$ cat src/rtl/secuenciador_sumador_pkg.sv
// Shared encodings for the sumador8 command sequencer: sumador8 MODO codes,
// sequencer state codes, the legal NBYTES range and the command legality rule.
package secuenciador_sumador_pkg;

    localparam logic [1:0] MODO_HOLD  = 2'b00;
    localparam logic [1:0] MODO_SUMA  = 2'b01;
    localparam logic [1:0] MODO_RESTA = 2'b10;
    localparam logic [1:0] MODO_CLR   = 2'b11;

    localparam logic [2:0] S_RESET   = 3'd0;
    localparam logic [2:0] S_IDLE    = 3'd1;
    localparam logic [2:0] S_ISSUE   = 3'd2;
    localparam logic [2:0] S_CAPTURE = 3'd3;
    localparam logic [2:0] S_RESP    = 3'd4;

    localparam int NBYTES_MIN = 1;
    localparam int NBYTES_MAX = 4;

    // Only add and sub reach the adder; the other two codes are reported as errors.
    function automatic logic op_legal(input logic [1:0] op);
        return (op == MODO_SUMA) || (op == MODO_RESTA);
    endfunction

endpackage

$ cat src/rtl/secuenciador_sumador_selector_byte.sv
// Byte-lane multiplexer: returns byte i_sel of an NBYTES-wide word.
// Out-of-range selects return zero.
module secuenciador_sumador_selector_byte #(
    parameter int NBYTES = 2,
    parameter int KW     = 1
) (
    input  logic [8*NBYTES-1:0] i_word,
    input  logic [KW-1:0]       i_sel,
    output logic [7:0]          o_byte
);

    always_comb begin
        // NOTE: the default before the loop keeps every path assigned, so no latch is inferred.
        o_byte = 8'h00;
        for (int i = 0; i < NBYTES; i++) begin
            if (i_sel == KW'(i)) begin
                o_byte = i_word[8*i +: 8];
            end
        end
    end

endmodule

$ cat src/rtl/secuenciador_sumador.sv
// Command sequencer for sumador8: splits one NBYTES-wide add/sub into byte
// operations, LSB first, chaining the carry/borrow, and returns the full result.
module secuenciador_sumador
    import secuenciador_sumador_pkg::*;
#(
    parameter int NBYTES = 2
) (
    input  logic                i_clk,
    input  logic                i_rst,
    input  logic                i_cmd_valid,
    output logic                o_cmd_ready,
    input  logic [1:0]          i_cmd_op,
    input  logic [8*NBYTES-1:0] i_cmd_a,
    input  logic [8*NBYTES-1:0] i_cmd_b,
    output logic                o_enb,
    output logic [1:0]          o_modo,
    output logic [7:0]          o_a,
    output logic [7:0]          o_b,
    output logic                o_rci,
    input  logic [7:0]          i_q,
    input  logic                i_rco,
    output logic                o_res_valid,
    input  logic                i_res_ready,
    output logic [8*NBYTES-1:0] o_res_q,
    output logic                o_res_co,
    output logic                o_res_err
);

    localparam int W  = 8 * NBYTES;
    localparam int KW = (NBYTES > 1) ? $clog2(NBYTES) : 1;

    if (NBYTES < NBYTES_MIN || NBYTES > NBYTES_MAX) begin : g_nbytes_check
        $error("secuenciador_sumador: NBYTES must be in 1..4");
    end

    logic [2:0]    r_state;
    logic [1:0]    r_op;
    logic [W-1:0]  r_a;
    logic [W-1:0]  r_b;
    logic [KW-1:0] r_k;
    logic          r_carry;
    logic [W-1:0]  r_res_q;
    logic          r_res_co;
    logic          r_res_err;

    logic          w_accept;
    logic          w_last;
    logic [7:0]    w_a_byte;
    logic [7:0]    w_b_byte;

    assign w_accept = (r_state == S_IDLE) && i_cmd_valid;
    assign w_last   = (r_k == KW'(NBYTES - 1));

    secuenciador_sumador_selector_byte #(.NBYTES(NBYTES), .KW(KW)) u_sel_a (
        .i_word (r_a),
        .i_sel  (r_k),
        .o_byte (w_a_byte)
    );

    secuenciador_sumador_selector_byte #(.NBYTES(NBYTES), .KW(KW)) u_sel_b (
        .i_word (r_b),
        .i_sel  (r_k),
        .o_byte (w_b_byte)
    );

    always_ff @(posedge i_clk) begin
        // NOTE: state is updated with <= so every register sees pre-edge values of the others.
        if (i_rst) begin
            r_state   <= S_RESET;
            r_op      <= MODO_HOLD;
            r_a       <= '0;
            r_b       <= '0;
            r_k       <= '0;
            r_carry   <= 1'b0;
            r_res_q   <= '0;
            r_res_co  <= 1'b0;
            r_res_err <= 1'b0;
        end else begin
            case (r_state)
                S_RESET: r_state <= S_IDLE;
                S_IDLE: begin
                    if (w_accept) begin
                        r_op      <= i_cmd_op;
                        r_a       <= i_cmd_a;
                        r_b       <= i_cmd_b;
                        r_k       <= '0;
                        r_carry   <= 1'b0;
                        r_res_q   <= '0;
                        r_res_co  <= 1'b0;
                        r_res_err <= !op_legal(i_cmd_op);
                        r_state   <= op_legal(i_cmd_op) ? S_ISSUE : S_RESP;
                    end
                end
                S_ISSUE: r_state <= S_CAPTURE;
                S_CAPTURE: begin
                    // sumador8 registered this byte at the previous edge; its Q/RCO are valid now.
                    for (int i = 0; i < NBYTES; i++) begin
                        if (r_k == KW'(i)) begin
                            r_res_q[8*i +: 8] <= i_q;
                        end
                    end
                    r_carry <= i_rco;
                    if (w_last) begin
                        r_res_co <= i_rco;
                        r_state  <= S_RESP;
                    end else begin
                        r_k     <= r_k + 1'b1;
                        r_state <= S_ISSUE;
                    end
                end
                S_RESP: begin
                    if (i_res_ready) begin
                        r_state <= S_IDLE;
                    end
                end
                default: r_state <= S_RESET;
            endcase
        end
    end

    always_comb begin
        o_enb       = 1'b0;
        o_modo      = MODO_HOLD;
        o_a         = 8'h00;
        o_b         = 8'h00;
        o_rci       = 1'b0;
        o_cmd_ready = 1'b0;
        o_res_valid = 1'b0;
        case (r_state)
            S_RESET: begin
                o_enb  = 1'b1;
                o_modo = MODO_CLR;
            end
            S_IDLE: o_cmd_ready = 1'b1;
            S_ISSUE: begin
                o_enb  = 1'b1;
                o_modo = r_op;
                o_a    = w_a_byte;
                o_b    = w_b_byte;
                o_rci  = r_carry;
            end
            S_RESP: o_res_valid = 1'b1;
            default: ;
        endcase
    end

    assign o_res_q   = r_res_q;
    assign o_res_co  = r_res_co;
    assign o_res_err = r_res_err;

endmodule
$ cat config.mk
export PLATFORM = ihp-sg13g2
export DESIGN_NAME = secuenciador_sumador
export DESIGN_NICKNAME = d
export VERILOG_FILES = /design/src/rtl/secuenciador_sumador_pkg.sv /design/src/rtl/secuenciador_sumador_selector_byte.sv /design/src/rtl/secuenciador_sumador.sv
export SDC_FILE = /design/constraint.sdc
export NUM_CORES = 1
export LEC_CHECK = 0
export ABC_AREA = 1
export ABC_CLOCK_PERIOD_IN_PS = 1400
export BUFFER_PORTS_ARGS = -buffer_cell sg13g2_buf_2
export CORE_ASPECT_RATIO = 1.5
export CORE_MARGIN = 35
export CORE_UTILIZATION = 38
export DETAILED_ROUTE_END_ITERATION = 12
export PLACE_DENSITY_LB_ADDON = 0.2
export SYNTH_ARGS = -nofsm -noshare
export SYNTH_HDL_FRONTEND = slang
export SYNTH_SLANG_ARGS = --single-unit
$ cat constraint.sdc
create_clock -name i_clk -period 1.4 [get_ports i_clk]
set_clock_uncertainty 0.2 [all_clocks]
set_input_delay 0.35 -clock i_clk [delete_from_list [all_inputs] [get_ports i_clk]]
set_output_delay 0.35 -clock i_clk [all_outputs]
set_load 0.05 [all_outputs]
== Word-level counts from Yosys, hierarchy flattened ==
Index checks and enable logic that the tools add are counted.
Word-level totals
  bits in registers: 57
  input port bits: 47
  output and inout port bits: 40
Cells by class
  $add $sub $neg: 1
  equality and inequality tests: 10
  multiplexer cells: 24
  reduce and logical (&&, ||, !) cells: 11
Operators with widths (number)
  $mux W8: 6
  $pmux W16 S2: 1
  $mux W16: 1
  $pmux W3 S5: 1
  $mux W3: 4
  $ne A2 B2 Y1 const B: 4
  $mux W1: 7
  $eq A3 B2 Y1 const B: 2
  $pmux W1 S2: 3
  $reduce_and A2 Y1: 3
  $reduce_and A3 Y1: 2
  $pmux W2 S2: 1
  $eq A3 B1 Y1 const B: 1
  $eq A3 B3 Y1 const B: 1
  $logic_not A3 Y1: 1
  $eq A2 B1 Y1 const B: 1
  $eq A2 B2 Y1 const B: 1
  $reduce_bool A2 Y1: 1
  $reduce_or A2 Y1: 1
  $add A1 B1 Y1 const B: 1
  $logic_and A1 B1 Y1: 1
  $logic_not A1 Y1: 1
  $logic_or A1 B1 Y1: 1

== Depth between registers and ports, before layout ==
Gate-level depths: netlist of the first run.
  word-level depth: 5
  gate-level depth with buffers: 8
  mapped depth without buffers: 6

== Hierarchy ==
Synthesis of the first run repeated with hierarchy kept, for this count alone.
Unflattened totals
  cell total of the unflattened synthesis: 391
  area total of the unflattened synthesis: 5904.0 sq um
By module, submodules not included
  secuenciador_sumador: instances 1, cells an instance 339, area an instance 5279.9 sq um
  secuenciador_sumador_selector_byte: instances 2, cells an instance 26, area an instance 312.1 sq um

== Worst setup path before layout of the first run ==
Ideal clock, no wire load.
  path kind: reg-to-output
  start: reg r_state[2]
  end: out o_a[0]
  data arrival time: 1.429 ns
  required time: 0.850 ns
  path slack: -0.579 ns
  stages on the path, launching flop included: 5
  path through: dfrbpq_1 nor2_1 nand2_1 buf_1 a21oi_1
On the way
  longest elaborated chain between the ends: 2
RTL lines
  start: declaration: line secuenciador_sumador.sv:36  | logic [2:0] r_state;
  start signal: assignment: line secuenciador_sumador.sv:91  | r_state <= op_legal(i_cmd_op) ? S_ISSUE : S_RESP;
  $eq A3 B2 Y1: line secuenciador_sumador.sv:129  | case (r_state)
  $mux W8: line secuenciador_sumador.sv:129
  end: declaration: line secuenciador_sumador.sv:17  | output logic [7:0] o_a,
No other way between the ends.

== Worst setup path after layout of the first run ==
  start: reg r_state[2]
  end: out o_b[7]
On the way
  longest elaborated chain between the ends: 2
RTL lines
  $eq A3 B2 Y1: line secuenciador_sumador.sv:129
  $mux W8: line secuenciador_sumador.sv:129
  end: declaration: line secuenciador_sumador.sv:18  | output logic [7:0] o_b,
No other way between the ends.

==> results of run 1 <==
## area by class of cell
| class | count | area share, % |
|---|---|---|
| Tie cell | 57 | 5.04 |
| Timing Repair Buffer | 141 | 21.1 |
| Multi-Input combinational cell | 265 | 28.2 |
| Inverter | 25 | 1.90 |
| Sequential cell | 57 | 34.1 |
| Clock inverter | 7 | 0.464 |
| Clock buffer | 17 | 9.13 |
## layer usage
layer | global-route usage [%] | up-vias | routed length [um]
Metal1 | - | 1550 | -
Metal2 | 13.3 | 1152 | 7830
Metal3 | 7.74 | 26 | 5640
Metal4 | 0 | 0 | 172
Metal5 | 0 | - | 0
## registers in the layout, summed over array words and instances, names as in the netlist
register,flops
r_b,16
o_res_err,1
o_res_q,16
r_carry,1
r_k,1
r_op,2
r_state,3
r_a,16
o_res_co,1
## metrics by stage
stage | power (mW) | hold WS [ns] | TNS, ns | instance area, sq um | util (%)
floorplan | 2.89 | 0.0827 | -1.35 | 5950 | -
global placement | 3.06 | 0.0970 | 0 | 6760 | 48.3
detailed placement | 3.07 | 0.0983 | 0 | 6760 | 48.3
CTS | 5.50 | 0.0290 | -2.29 | 8040 | 57.5
global route | 5.70 | 0.0398 | -3.42 | 8210 | 58.6
finish | 5.50 | 0.0522 | -1.93 | 8210 | 58.6
## cells in the mapped netlist
library cell / number
o21ai_1: 1
a21oi_1: 22
nand3b_1: 1
nand3_1: 19
buf_1: 10
tiehi: 1
nand2_2: 3
nor3_2: 9
inv_1: 24
dfrbpq_1: 57
nor3_1: 28
buf_4: 4
nand2_1: 82
and2_1: 3
nor2_1: 76
a22oi_1: 1
inv_8: 1
buf_8: 7
nor2b_1: 19
buf_2: 2
xnor2_1: 1
## cells by family (layout without fill, tap and decap cells)
logic type             count (synthesis)  after routing  synth area share, %
AO/OA/AOI/OAI                         24             24                 4.02
XOR/XNOR                               1              1                0.266
buffers and inverters                 48            190                 8.47
flip-flops                            57             57                 51.1
other                                  1             57                0.133
AND/OR/NAND/NOR                      240            240                 36.0
## worst reg2reg max path: stages (launching register included)
cell      delay, ns
dfrbpq_2       0.19
buf_8          0.08
nor3_2         0.11
buf_8          0.11
buf_1          0.07
buf_1          0.07
buf_1          0.11
nor2b_1        0.12
nor2_1         0.05
nor3_1         0.10
## worst max path at each step
stage | startpoint | to | cells after the start | slack, ns
CTS | r_state[0]$_SDFFE_PP0P_ | o_a[5] | 5 | -0.13
finish | r_state[2]$_SDFFE_PP0P_ | o_b[7] | 5 | -0.11
global route | r_state[0]$_SDFFE_PP0P_ | o_a[5] | 5 | -0.18
global placement | i_cmd_valid | r_a[15]$_SDFFE_PP0P_ | 6 | 0.07
detailed placement | r_state[1]$_SDFFE_PP0P_ | r_b[10]$_SDFFE_PP0P_ | 7 | 0.003
floorplan | r_state[2]$_SDFFE_PP0P_ | o_a[7] | 3 | -0.11
## where the power goes
part	total, mW	switching (mW)	internal [mW]
logic	0.716	0.414	0.302
clock network	2.35	0.627	1.72
registers	2.44	0.0481	2.39
## timing repair
action,4_1_cts,5_1_grt
endpoints found under the setup margin,22,72
pin swaps,4,5
setup buffers,10,9
gates resized for setup,67,16
==> summary.txt, run 1 <==
CLOCKING
------------------------------------------------------------------------------------------
Clock tree root buffer cell .................................................        buf_8
Hold buffer count at CTS ....................................................            0
CTS tree ....................................................................         done
Clock edge transition at the registers on the reported setup and hold paths .      0.03 ns
Maximum level of the CTS H-tree .............................................            4
Clock tree sinks ............................................................           57
Worst-case clock buffer depth ...............................................            2
Clock buffer count from CTS .................................................           17
Worst-Skew Late Latency .....................................................      0.29 ns

ROUTE
------------------------------------------------------------------------------------------
Routed wire length ..........................................................      13.6 mm
Iter 0 DRT Violations .......................................................          117
DRC violation count after routing ...........................................            0
Number of vias in the routed layout .........................................         2728
Average routed wire per standard cell .......................................      24.0 um
Detailed-routing iteration count for the pre-antenna-repair pass ............            4
Average vias per placed instance ............................................         4.79
Antenna viol nets, final ....................................................            0

HOLD PATH
------------------------------------------------------------------------------------------
Hold Path End ............................................................... r_b[14]$_SDFFE_PP0P_
Start point of the worst min-delay path .....................................  i_cmd_b[14]
Hold/Removal Path Class .....................................................       in2reg
Number of stages on the worst hold path .....................................            3

GRT
------------------------------------------------------------------------------------------
Number of global-route vias before repair ...................................         2863
Gr ovfl total ...............................................................            0
Total routing usage reported by global routing ..............................        5.12%
Largest net degree at the start of global routing ...........................           17
Initial antenna violation count .............................................            0
Global-route wire length before repair ......................................      20.3 mm

POWER AND IR DROP
------------------------------------------------------------------------------------------
Peak ir drop on the vdd network .............................................      5.84 mV
Leakage .....................................................................       420 nW
Power per Cell Area .........................................................  671 nW/um^2

SETUP PATH
------------------------------------------------------------------------------------------
CP Cell Sequence ............................................................ nor2_2 > nand2_2 > buf_8 > a21oi_2 > buf_8
Origin of the critical flop-to-flop path .................................... r_state[2]$_SDFFE_PP0P_
Signal arrival time at the worst endpoint ...................................      0.96 ns
Total buffers and inverters traversed by the critical path ..................            2
Delay of the slowest critical-path stage ....................................      0.19 ns
Data required, critical path ................................................      0.85 ns
Critical-path top delay cell ................................................     dfrbpq_2
Reg2Reg Capture Point ....................................................... r_state[1]$_SDFFE_PP0P_
Crit-path max FO ............................................................            8
Critical Path End Type ...................................................... primary output
Cell seen most often among critical-path stages .............................        buf_8
Setup crit start kind .......................................................    flip-flop
Largest delay contributor family on the critical path ....................... buffers and inverters
Critical path class .........................................................      reg2out
Flop2flop setup slack .......................................................      0.05 ns
Count of cells along the worst register-to-register path ....................            9

FINAL LAYOUT
------------------------------------------------------------------------------------------
Proportion of layout cells with a drive suffix above 1 ......................        30.1%
Final net count .............................................................          611
Commonest cells after routing, fill and taps aside .......................... nand2_1, nor2_1, buf_2, tiehi, dfrbpq_1
Antenna cell count ..........................................................            0
FILL cells ..................................................................          801
Most frequent standard cell in the layout excluding fill and tap cells ......      nand2_1
Register Area ...............................................................   2800 sq um
Cell Count, Final, Fillers Out ..............................................          569
Area taken by multi-input logic gates .......................................   2320 sq um
Layout overhead on the synthesized area .....................................        50.3%

TIMING
------------------------------------------------------------------------------------------
Smallest setup slack after layout ...........................................    -0.107 ns
Transition time at the pin with the least slew margin .......................     0.191 ns
Final number of setup-violating endpoints ...................................           22
Highest attainable clock frequency ..........................................      663 MHz
Relative slew margins .......................................................        92.4%
Number of max-fanout violations in the final report .........................            1
Count of final hold-check violations ........................................            0
Unrepaired setup endpoints after global routing .............................          yes
Count of final max-slew check failures ......................................            0
Final period utilization ....................................................         108%
Minimum period implied by the final worst setup slack .......................      1.51 ns

FLOORPLAN
------------------------------------------------------------------------------------------
Overall die area ............................................................  36400 sq um
Count of pins on the block boundary .........................................           87
Number of well-tap cells placed .............................................            0
Core footprint ..............................................................  14000 sq um
Die Ht ......................................................................       217 um
Initial cell density of the core ............................................        39.0%
Width of the chip ...........................................................       168 um
Number of rows created at floorplan .........................................           38

LOGIC SYNTHESIS
------------------------------------------------------------------------------------------
Post-synthesis cell type count ..............................................           21
Largest area contributor in the synthesized netlist .........................     dfrbpq_1
Number of instances in the synthesized netlist ..............................          371
Synth Warn # ................................................................            1
Area share of the leading cell type in the synthesized netlist ..............        51.1%
Synth Cell Area .............................................................   5460 sq um
Post-synthesis register bit count ...........................................           57
Average instance area after synthesis .......................................   14.7 sq um
Sequential element share of the synthesized area ............................        51.1%
Main area contributors after synthesis ...................................... dfrbpq_1, nand2_1, nor2_1

FLOW RUN
------------------------------------------------------------------------------------------
Number of maximum-capacitance constraint violations .........................            0

PLACE
------------------------------------------------------------------------------------------
RD Place Congestion .........................................................        0.532
Detailed placer's ending HPWL ...............................................      11.1 mm
Port Buf Inserts ............................................................           86
Worst slack at placement ....................................................   0.00258 ns
Number of instances in the placed design ....................................          529

OUTCOME
------------------------------------------------------------------------------------------
Outcome ..................................................................... complete, but fails checks
Failing checks .............................................................. max-fanout violations, negative setup slack

(Power assumes the default switching activity.)
==> run 2, diff against run 1 <==
- PLACE_DENSITY_LB_ADDON: 0.2 -> not set
==> summary.txt, run 2 (synthesized netlist as in run 1, its figures left out) <==
GRT
------------------------------------------------------------------------------------------
Gr ovfl total ...............................................................            0
Global-route wire length before repair ......................................      21.1 mm
Number of global-route vias before repair ...................................         2870
Largest net degree at the start of global routing ...........................           17
Initial antenna violation count .............................................            0
Total routing usage reported by global routing ..............................        5.37%

SETUP PATH
------------------------------------------------------------------------------------------
Data required, critical path ................................................      0.85 ns
Cell seen most often among critical-path stages .............................        buf_8
Critical path class .........................................................      reg2out
Count of cells along the worst register-to-register path ....................           15
Critical Path Stages ........................................................            6
Critical Path End Type ...................................................... primary output
Critical-path top delay cell ................................................     dfrbpq_2
Total buffers and inverters traversed by the critical path ..................            3
Crit-path max FO ............................................................            8
Delay of the slowest critical-path stage ....................................      0.19 ns
CP Cell Sequence ............................................................ nor2_2 > nand2_2 > buf_2 > buf_8 > a21oi_2 > buf_8
Largest delay contributor family on the critical path ....................... buffers and inverters
Setup crit start kind .......................................................    flip-flop
Signal arrival time at the worst endpoint ...................................      1.02 ns

TIMING
------------------------------------------------------------------------------------------
Final period utilization ....................................................         112%
Number of max-fanout violations in the final report .........................            1
Unrepaired setup endpoints after global routing .............................          yes
Transition time at the pin with the least slew margin .......................     0.222 ns
Relative slew margins .......................................................        91.1%
Final number of setup-violating endpoints ...................................           22
Smallest setup slack after layout ...........................................    -0.166 ns
Count of final hold-check violations ........................................            0
Minimum period implied by the final worst setup slack .......................      1.57 ns
Highest attainable clock frequency ..........................................      638 MHz
Count of final max-slew check failures ......................................            0

FLOORPLAN
------------------------------------------------------------------------------------------
Overall die area ............................................................  36400 sq um
Width of the chip ...........................................................       168 um
Count of pins on the block boundary .........................................           87
Number of rows created at floorplan .........................................           38
Core footprint ..............................................................  14000 sq um
Initial cell density of the core ............................................        39.0%
Die Ht ......................................................................       217 um
Number of well-tap cells placed .............................................            0

CLOCKING
------------------------------------------------------------------------------------------
Maximum level of the CTS H-tree .............................................            4
Clock buffer count from CTS .................................................           17
Clock tree sinks ............................................................           57
Worst-case clock buffer depth ...............................................            2
Hold buffer count at CTS ....................................................            0
CTS tree ....................................................................         done
Clock tree root buffer cell .................................................        buf_8
Worst-Skew Late Latency .....................................................      0.29 ns
Clock edge transition at the registers on the reported setup and hold paths .      0.03 ns

ROUTE
------------------------------------------------------------------------------------------
DRC violation count after routing ...........................................            0
Iter 0 DRT Violations .......................................................          155
Detailed-routing iteration count for the pre-antenna-repair pass ............            4
Routed wire length ..........................................................      15.0 mm
Average vias per placed instance ............................................         4.93
Average routed wire per standard cell .......................................      25.4 um
Number of vias in the routed layout .........................................         2907
Antenna viol nets, final ....................................................            0

HOLD PATH
------------------------------------------------------------------------------------------
Number of stages on the worst hold path .....................................            3
Hold/Removal Path Class .....................................................       in2reg

POWER AND IR DROP
------------------------------------------------------------------------------------------
Power per Cell Area .........................................................  661 nW/um^2
Total power of the final layout .............................................      5.67 mW
Peak ir drop on the vdd network .............................................      12.7 mV
Leakage .....................................................................       410 nW

FINAL LAYOUT
------------------------------------------------------------------------------------------
Final instance area .........................................................   8580 sq um
Layout overhead on the synthesized area .....................................        57.1%
Commonest cells after routing, fill and taps aside .......................... nand2_1, buf_2, nor2_1, tiehi, dfrbpq_1
Antenna cell count ..........................................................            0
Proportion of layout cells with a drive suffix above 1 ......................        33.9%
Most frequent standard cell in the layout excluding fill and tap cells ......      nand2_1
Final net count .............................................................          624
FILL cells ..................................................................          738

PLACE
------------------------------------------------------------------------------------------
Detailed placer's ending HPWL ...............................................      11.2 mm
RD Place Congestion .........................................................        0.537
Worst slack at placement ....................................................    0.0438 ns
Port Buf Inserts ............................................................           86
Total placed instance area ..................................................   6750 sq um

FLOW RUN
------------------------------------------------------------------------------------------
Number of maximum-capacitance constraint violations .........................            0

OUTCOME
------------------------------------------------------------------------------------------
Outcome ..................................................................... complete, but fails checks
Failing checks .............................................................. max-fanout violations, negative setup slack

-- run 2: timing repair --
item | 4_1_cts | 5_1_grt
pin swaps | 5 | 7
hold endpoints to repair | 0 | 0
resized for setup | 77 | 58
setup buffers | 18 | 14
endpoints found under the setup margin | 21 | 72
-- run 2: final timing paths --
path | slack (ns) | start | end
worst max-delay path | -0.17 | r_state[0]$_SDFFE_PP0P_ | o_a[6]
worst max register to register | -0.11 | r_state[0]$_SDFFE_PP0P_ | r_state[1]$_SDFFE_PP0P_
worst min-delay path | 0.05 | i_cmd_a[14] | r_a[14]$_SDFFE_PP0P_
worst min register to register | 0.11 | r_b[15]$_SDFFE_PP0P_ | r_b[15]$_SDFFE_PP0P_
-- run 2: per-layer routing --
metal	routed length [um]	vias up	GRT usage (%)
Metal1	-	1588	-
Metal2	8670	1254	14.8
Metal3	5840	65	7.48
Metal4	489	0	0
Metal5	0	-	0
-- run 2: metrics by stage --
| step | std cells | utilization, % | setup TNS (ns) | hold WS [ns] |
|---|---|---|---|---|
| after floorplan | 427 | - | -1.35 | 0.0827 |
| after global placement | 529 | 48.2 | 0 | 0.0954 |
| after detailed placement | 529 | 48.2 | 0 | 0.0993 |
| after CTS | 578 | 58.7 | -2.73 | 0.0306 |
| after global routing | 590 | 61.3 | -4.57 | 0.0329 |
| final | 590 | 61.3 | -2.97 | 0.0462 |
-- run 2: tightest hold or removal path: cells and delay by family --
kind	cells	cell delay [ns]
AND/OR/NAND/NOR	2	0.10
buffers and inverters	1	0.06
-- run 2: cell type report --
cell class	instances	area (sq um)	area share, %
Clock inverter	7	38.1	0.444
Sequential cell	57	2800	32.6
Timing Repair Buffer	154	1940	22.6
Tie cell	57	414	4.82
Multi-Input combinational cell	265	2430	28.3
Inverter	25	154	1.80
Clock buffer	25	807	9.41
-- run 2: power breakdown --
group / switching [mW] / internal (mW)
Clock: 0.669 / 1.78
Combinational: 0.443 / 0.330
Sequential: 0.0497 / 2.39
Total: 1.16 / 4.51
==> run 3, diff against run 2 <==
- CTS_BUF_LIST: not set -> sg13g2_buf_8
==> summary.txt, run 3 (synthesized netlist as in run 1, its figures left out) <==
POWER AND IR DROP
------------------------------------------------------------------------------------------
Peak ir drop on the vdd network .............................................      8.42 mV
Leakage .....................................................................       434 nW
Power per Cell Area .........................................................  584 nW/um^2

CLOCKING
------------------------------------------------------------------------------------------
CTS tree ....................................................................         done
Clock buffer count from CTS .................................................           17
Clock tree root buffer cell .................................................        buf_8
Worst-case clock buffer depth ...............................................            2
Clock edge transition at the registers on the reported setup and hold paths .      0.03 ns
Clock tree sinks ............................................................           57
Maximum level of the CTS H-tree .............................................            4
Worst-Skew Late Latency .....................................................      0.22 ns
Hold buffer count at CTS ....................................................            0

TIMING
------------------------------------------------------------------------------------------
Number of max-fanout violations in the final report .........................            1
Unrepaired setup endpoints after global routing .............................          yes
Highest attainable clock frequency ..........................................      668 MHz
Final period utilization ....................................................         107%
Relative slew margins .......................................................        92.1%
Count of final hold-check violations ........................................            0
Minimum period implied by the final worst setup slack .......................      1.50 ns
Final number of setup-violating endpoints ...................................           20
Transition time at the pin with the least slew margin .......................     0.199 ns
Smallest setup slack after layout ...........................................   -0.0981 ns
Count of final max-slew check failures ......................................            0

ROUTE
------------------------------------------------------------------------------------------
Number of vias in the routed layout .........................................         2798
Average vias per placed instance ............................................         4.82
Routed wire length ..........................................................      14.0 mm
Average routed wire per standard cell .......................................      24.1 um
DRC violation count after routing ...........................................            0
Detailed-routing iteration count for the pre-antenna-repair pass ............            4
Iter 0 DRT Violations .......................................................           92
Antenna viol nets, final ....................................................            0

SETUP PATH
------------------------------------------------------------------------------------------
Critical-path top delay cell ................................................     dfrbpq_2
Origin of the critical flop-to-flop path .................................... r_state[0]$_SDFFE_PP0P_
Critical path class .........................................................      reg2out
Cell seen most often among critical-path stages .............................        buf_8
Signal arrival time at the worst endpoint ...................................      0.95 ns
Reg2Reg Capture Point ....................................................... r_state[1]$_SDFFE_PP0P_
Setup crit start kind .......................................................    flip-flop
CP Cell Sequence ............................................................ nor2_2 > nand2_2 > buf_2 > buf_8 > a21oi_2 > buf_8
Flop2flop setup slack .......................................................     -0.03 ns
Count of cells along the worst register-to-register path ....................           14
Critical Path End Type ...................................................... primary output
Crit-path max FO ............................................................            8
Delay of the slowest critical-path stage ....................................      0.18 ns
Data required, critical path ................................................      0.85 ns

FINAL LAYOUT
------------------------------------------------------------------------------------------
Commonest cells after routing, fill and taps aside .......................... nand2_1, buf_2, nor2_1, tiehi, dfrbpq_1
Layout overhead on the synthesized area .....................................        43.7%
Layout Utilization ..........................................................        56.1%
Most frequent standard cell in the layout excluding fill and tap cells ......      nand2_1
Final instance area .........................................................   7850 sq um
FILL cells ..................................................................          810
Final net count .............................................................          615
Antenna cell count ..........................................................            0
Proportion of layout cells with a drive suffix above 1 ......................        28.9%

FLOORPLAN
------------------------------------------------------------------------------------------
Core footprint ..............................................................  14000 sq um
Count of pins on the block boundary .........................................           87
Width of the chip ...........................................................       168 um
Die Ht ......................................................................       217 um
Number of well-tap cells placed .............................................            0
Initial cell density of the core ............................................        39.0%
Number of rows created at floorplan .........................................           38
Overall die area ............................................................  36400 sq um

HOLD PATH
------------------------------------------------------------------------------------------
Hold Path End ............................................................... r_b[15]$_SDFFE_PP0P_
Start point of the worst min-delay path ..................................... r_b[15]$_SDFFE_PP0P_
Hold/Removal Path Class .....................................................      reg2reg
Number of stages on the worst hold path .....................................            2

GRT
------------------------------------------------------------------------------------------
Initial antenna violation count .............................................            0
Largest net degree at the start of global routing ...........................           17
Total routing usage reported by global routing ..............................        5.18%
Global-route wire length before repair ......................................      20.6 mm
Gr ovfl total ...............................................................            0
Number of global-route vias before repair ...................................         2850

PLACE
------------------------------------------------------------------------------------------
Total placed instance area ..................................................   6750 sq um
Port Buf Inserts ............................................................           86
RD Place Congestion .........................................................        0.537
Detailed placer's ending HPWL ...............................................      11.2 mm

FLOW RUN
------------------------------------------------------------------------------------------
Number of maximum-capacitance constraint violations .........................            0

OUTCOME
------------------------------------------------------------------------------------------
Outcome ..................................................................... complete, but fails checks
Failing checks .............................................................. max-fanout violations, negative setup slack

[run 3: cell count changes in the layout (fill, tap and decap cells not counted), moves of 6 or more]
cell	change
buf_1	-6
nor2_2	-8
nor2_1	+8
inv_1	+8
buf_16	-16
buf_8	+6
nor3_2	-12
nor3_1	+12
[run 3: final cells by class]
type                    count  area, sq um  share of cell area [%]
flip-flops and latches     57         2800                    35.7
multi-input cells         265         2310                    29.4
repair buffers            145         1690                    21.6
tie cells                  57          414                    5.27
clock buffers              17          401                    5.11
inverters                  25          151                    1.92
clock inverters            15         81.6                    1.04
[run 3: per-layer routing]
metal   vias up  wire length [um]  global-route usage (%)  part of all wire [%]
Metal5        -                 0                       0                     0
Metal1     1567                 -                       -                     -
Metal4        0                55                       0                  0.39
Metal2     1211              8270                    14.0                    59
Metal3       20              5680                    7.45                    41
[run 3: per-stage QoR]
stage                     std cells  total power [mW]  setup TNS [ns]  worst slack (ns)  hold slack, ns
after floorplan                 427              2.89           -1.35            -0.113          0.0827
after global placement          529              3.06               0            0.0714          0.0954
after detailed placement        529              3.07               0            0.0438          0.0993
after CTS                       574              4.59           -1.13           -0.0853           0.102
after global routing            581              4.75           -2.53            -0.161           0.105
final                           581              4.58           -1.33           -0.0981           0.107
[run 3: worst max-delay path by stage]
| stage | end | cells past startpoint | start | slack (ns) |
|---|---|---|---|---|
| floorplan | o_a[7] | 3 | r_state[2]$_SDFFE_PP0P_ | -0.11 |
| global placement | o_a[2] | 5 | r_state[0]$_SDFFE_PP0P_ | 0.07 |
| detailed placement | r_a[15]$_SDFFE_PP0P_ | 7 | i_cmd_valid | 0.04 |
| CTS | o_b[7] | 5 | r_state[2]$_SDFFE_PP0P_ | -0.09 |
| global route | o_a[6] | 6 | r_state[2]$_SDFFE_PP0P_ | -0.16 |
| finish | o_a[6] | 6 | r_state[0]$_SDFFE_PP0P_ | -0.1 |
[run 3: critical path: cells and delay by family, from the launching register on]
family	cells	cell delay (ns)
AOI/OAI and AO/OA	1	0.08
buffers and inverters	3	0.30
DFF	1	0.18
and+or+nand+nor	2	0.17
[run 3: power breakdown]
group	internal (mW)	switching, mW
Sequential	2.39	0.0476
Combinational	0.280	0.413
Clock	0.913	0.533
Total	3.59	0.993
[run 3: repair_timing]
| item | in CTS | in global routing |
|---|---|---|
| setup endpoints to repair | 19 | 35 |
| setup buffers | 14 | 10 |
| resized for setup | 65 | 17 |
| pin swaps | 3 | 4 |
| gates cloned | 0 | 0 |
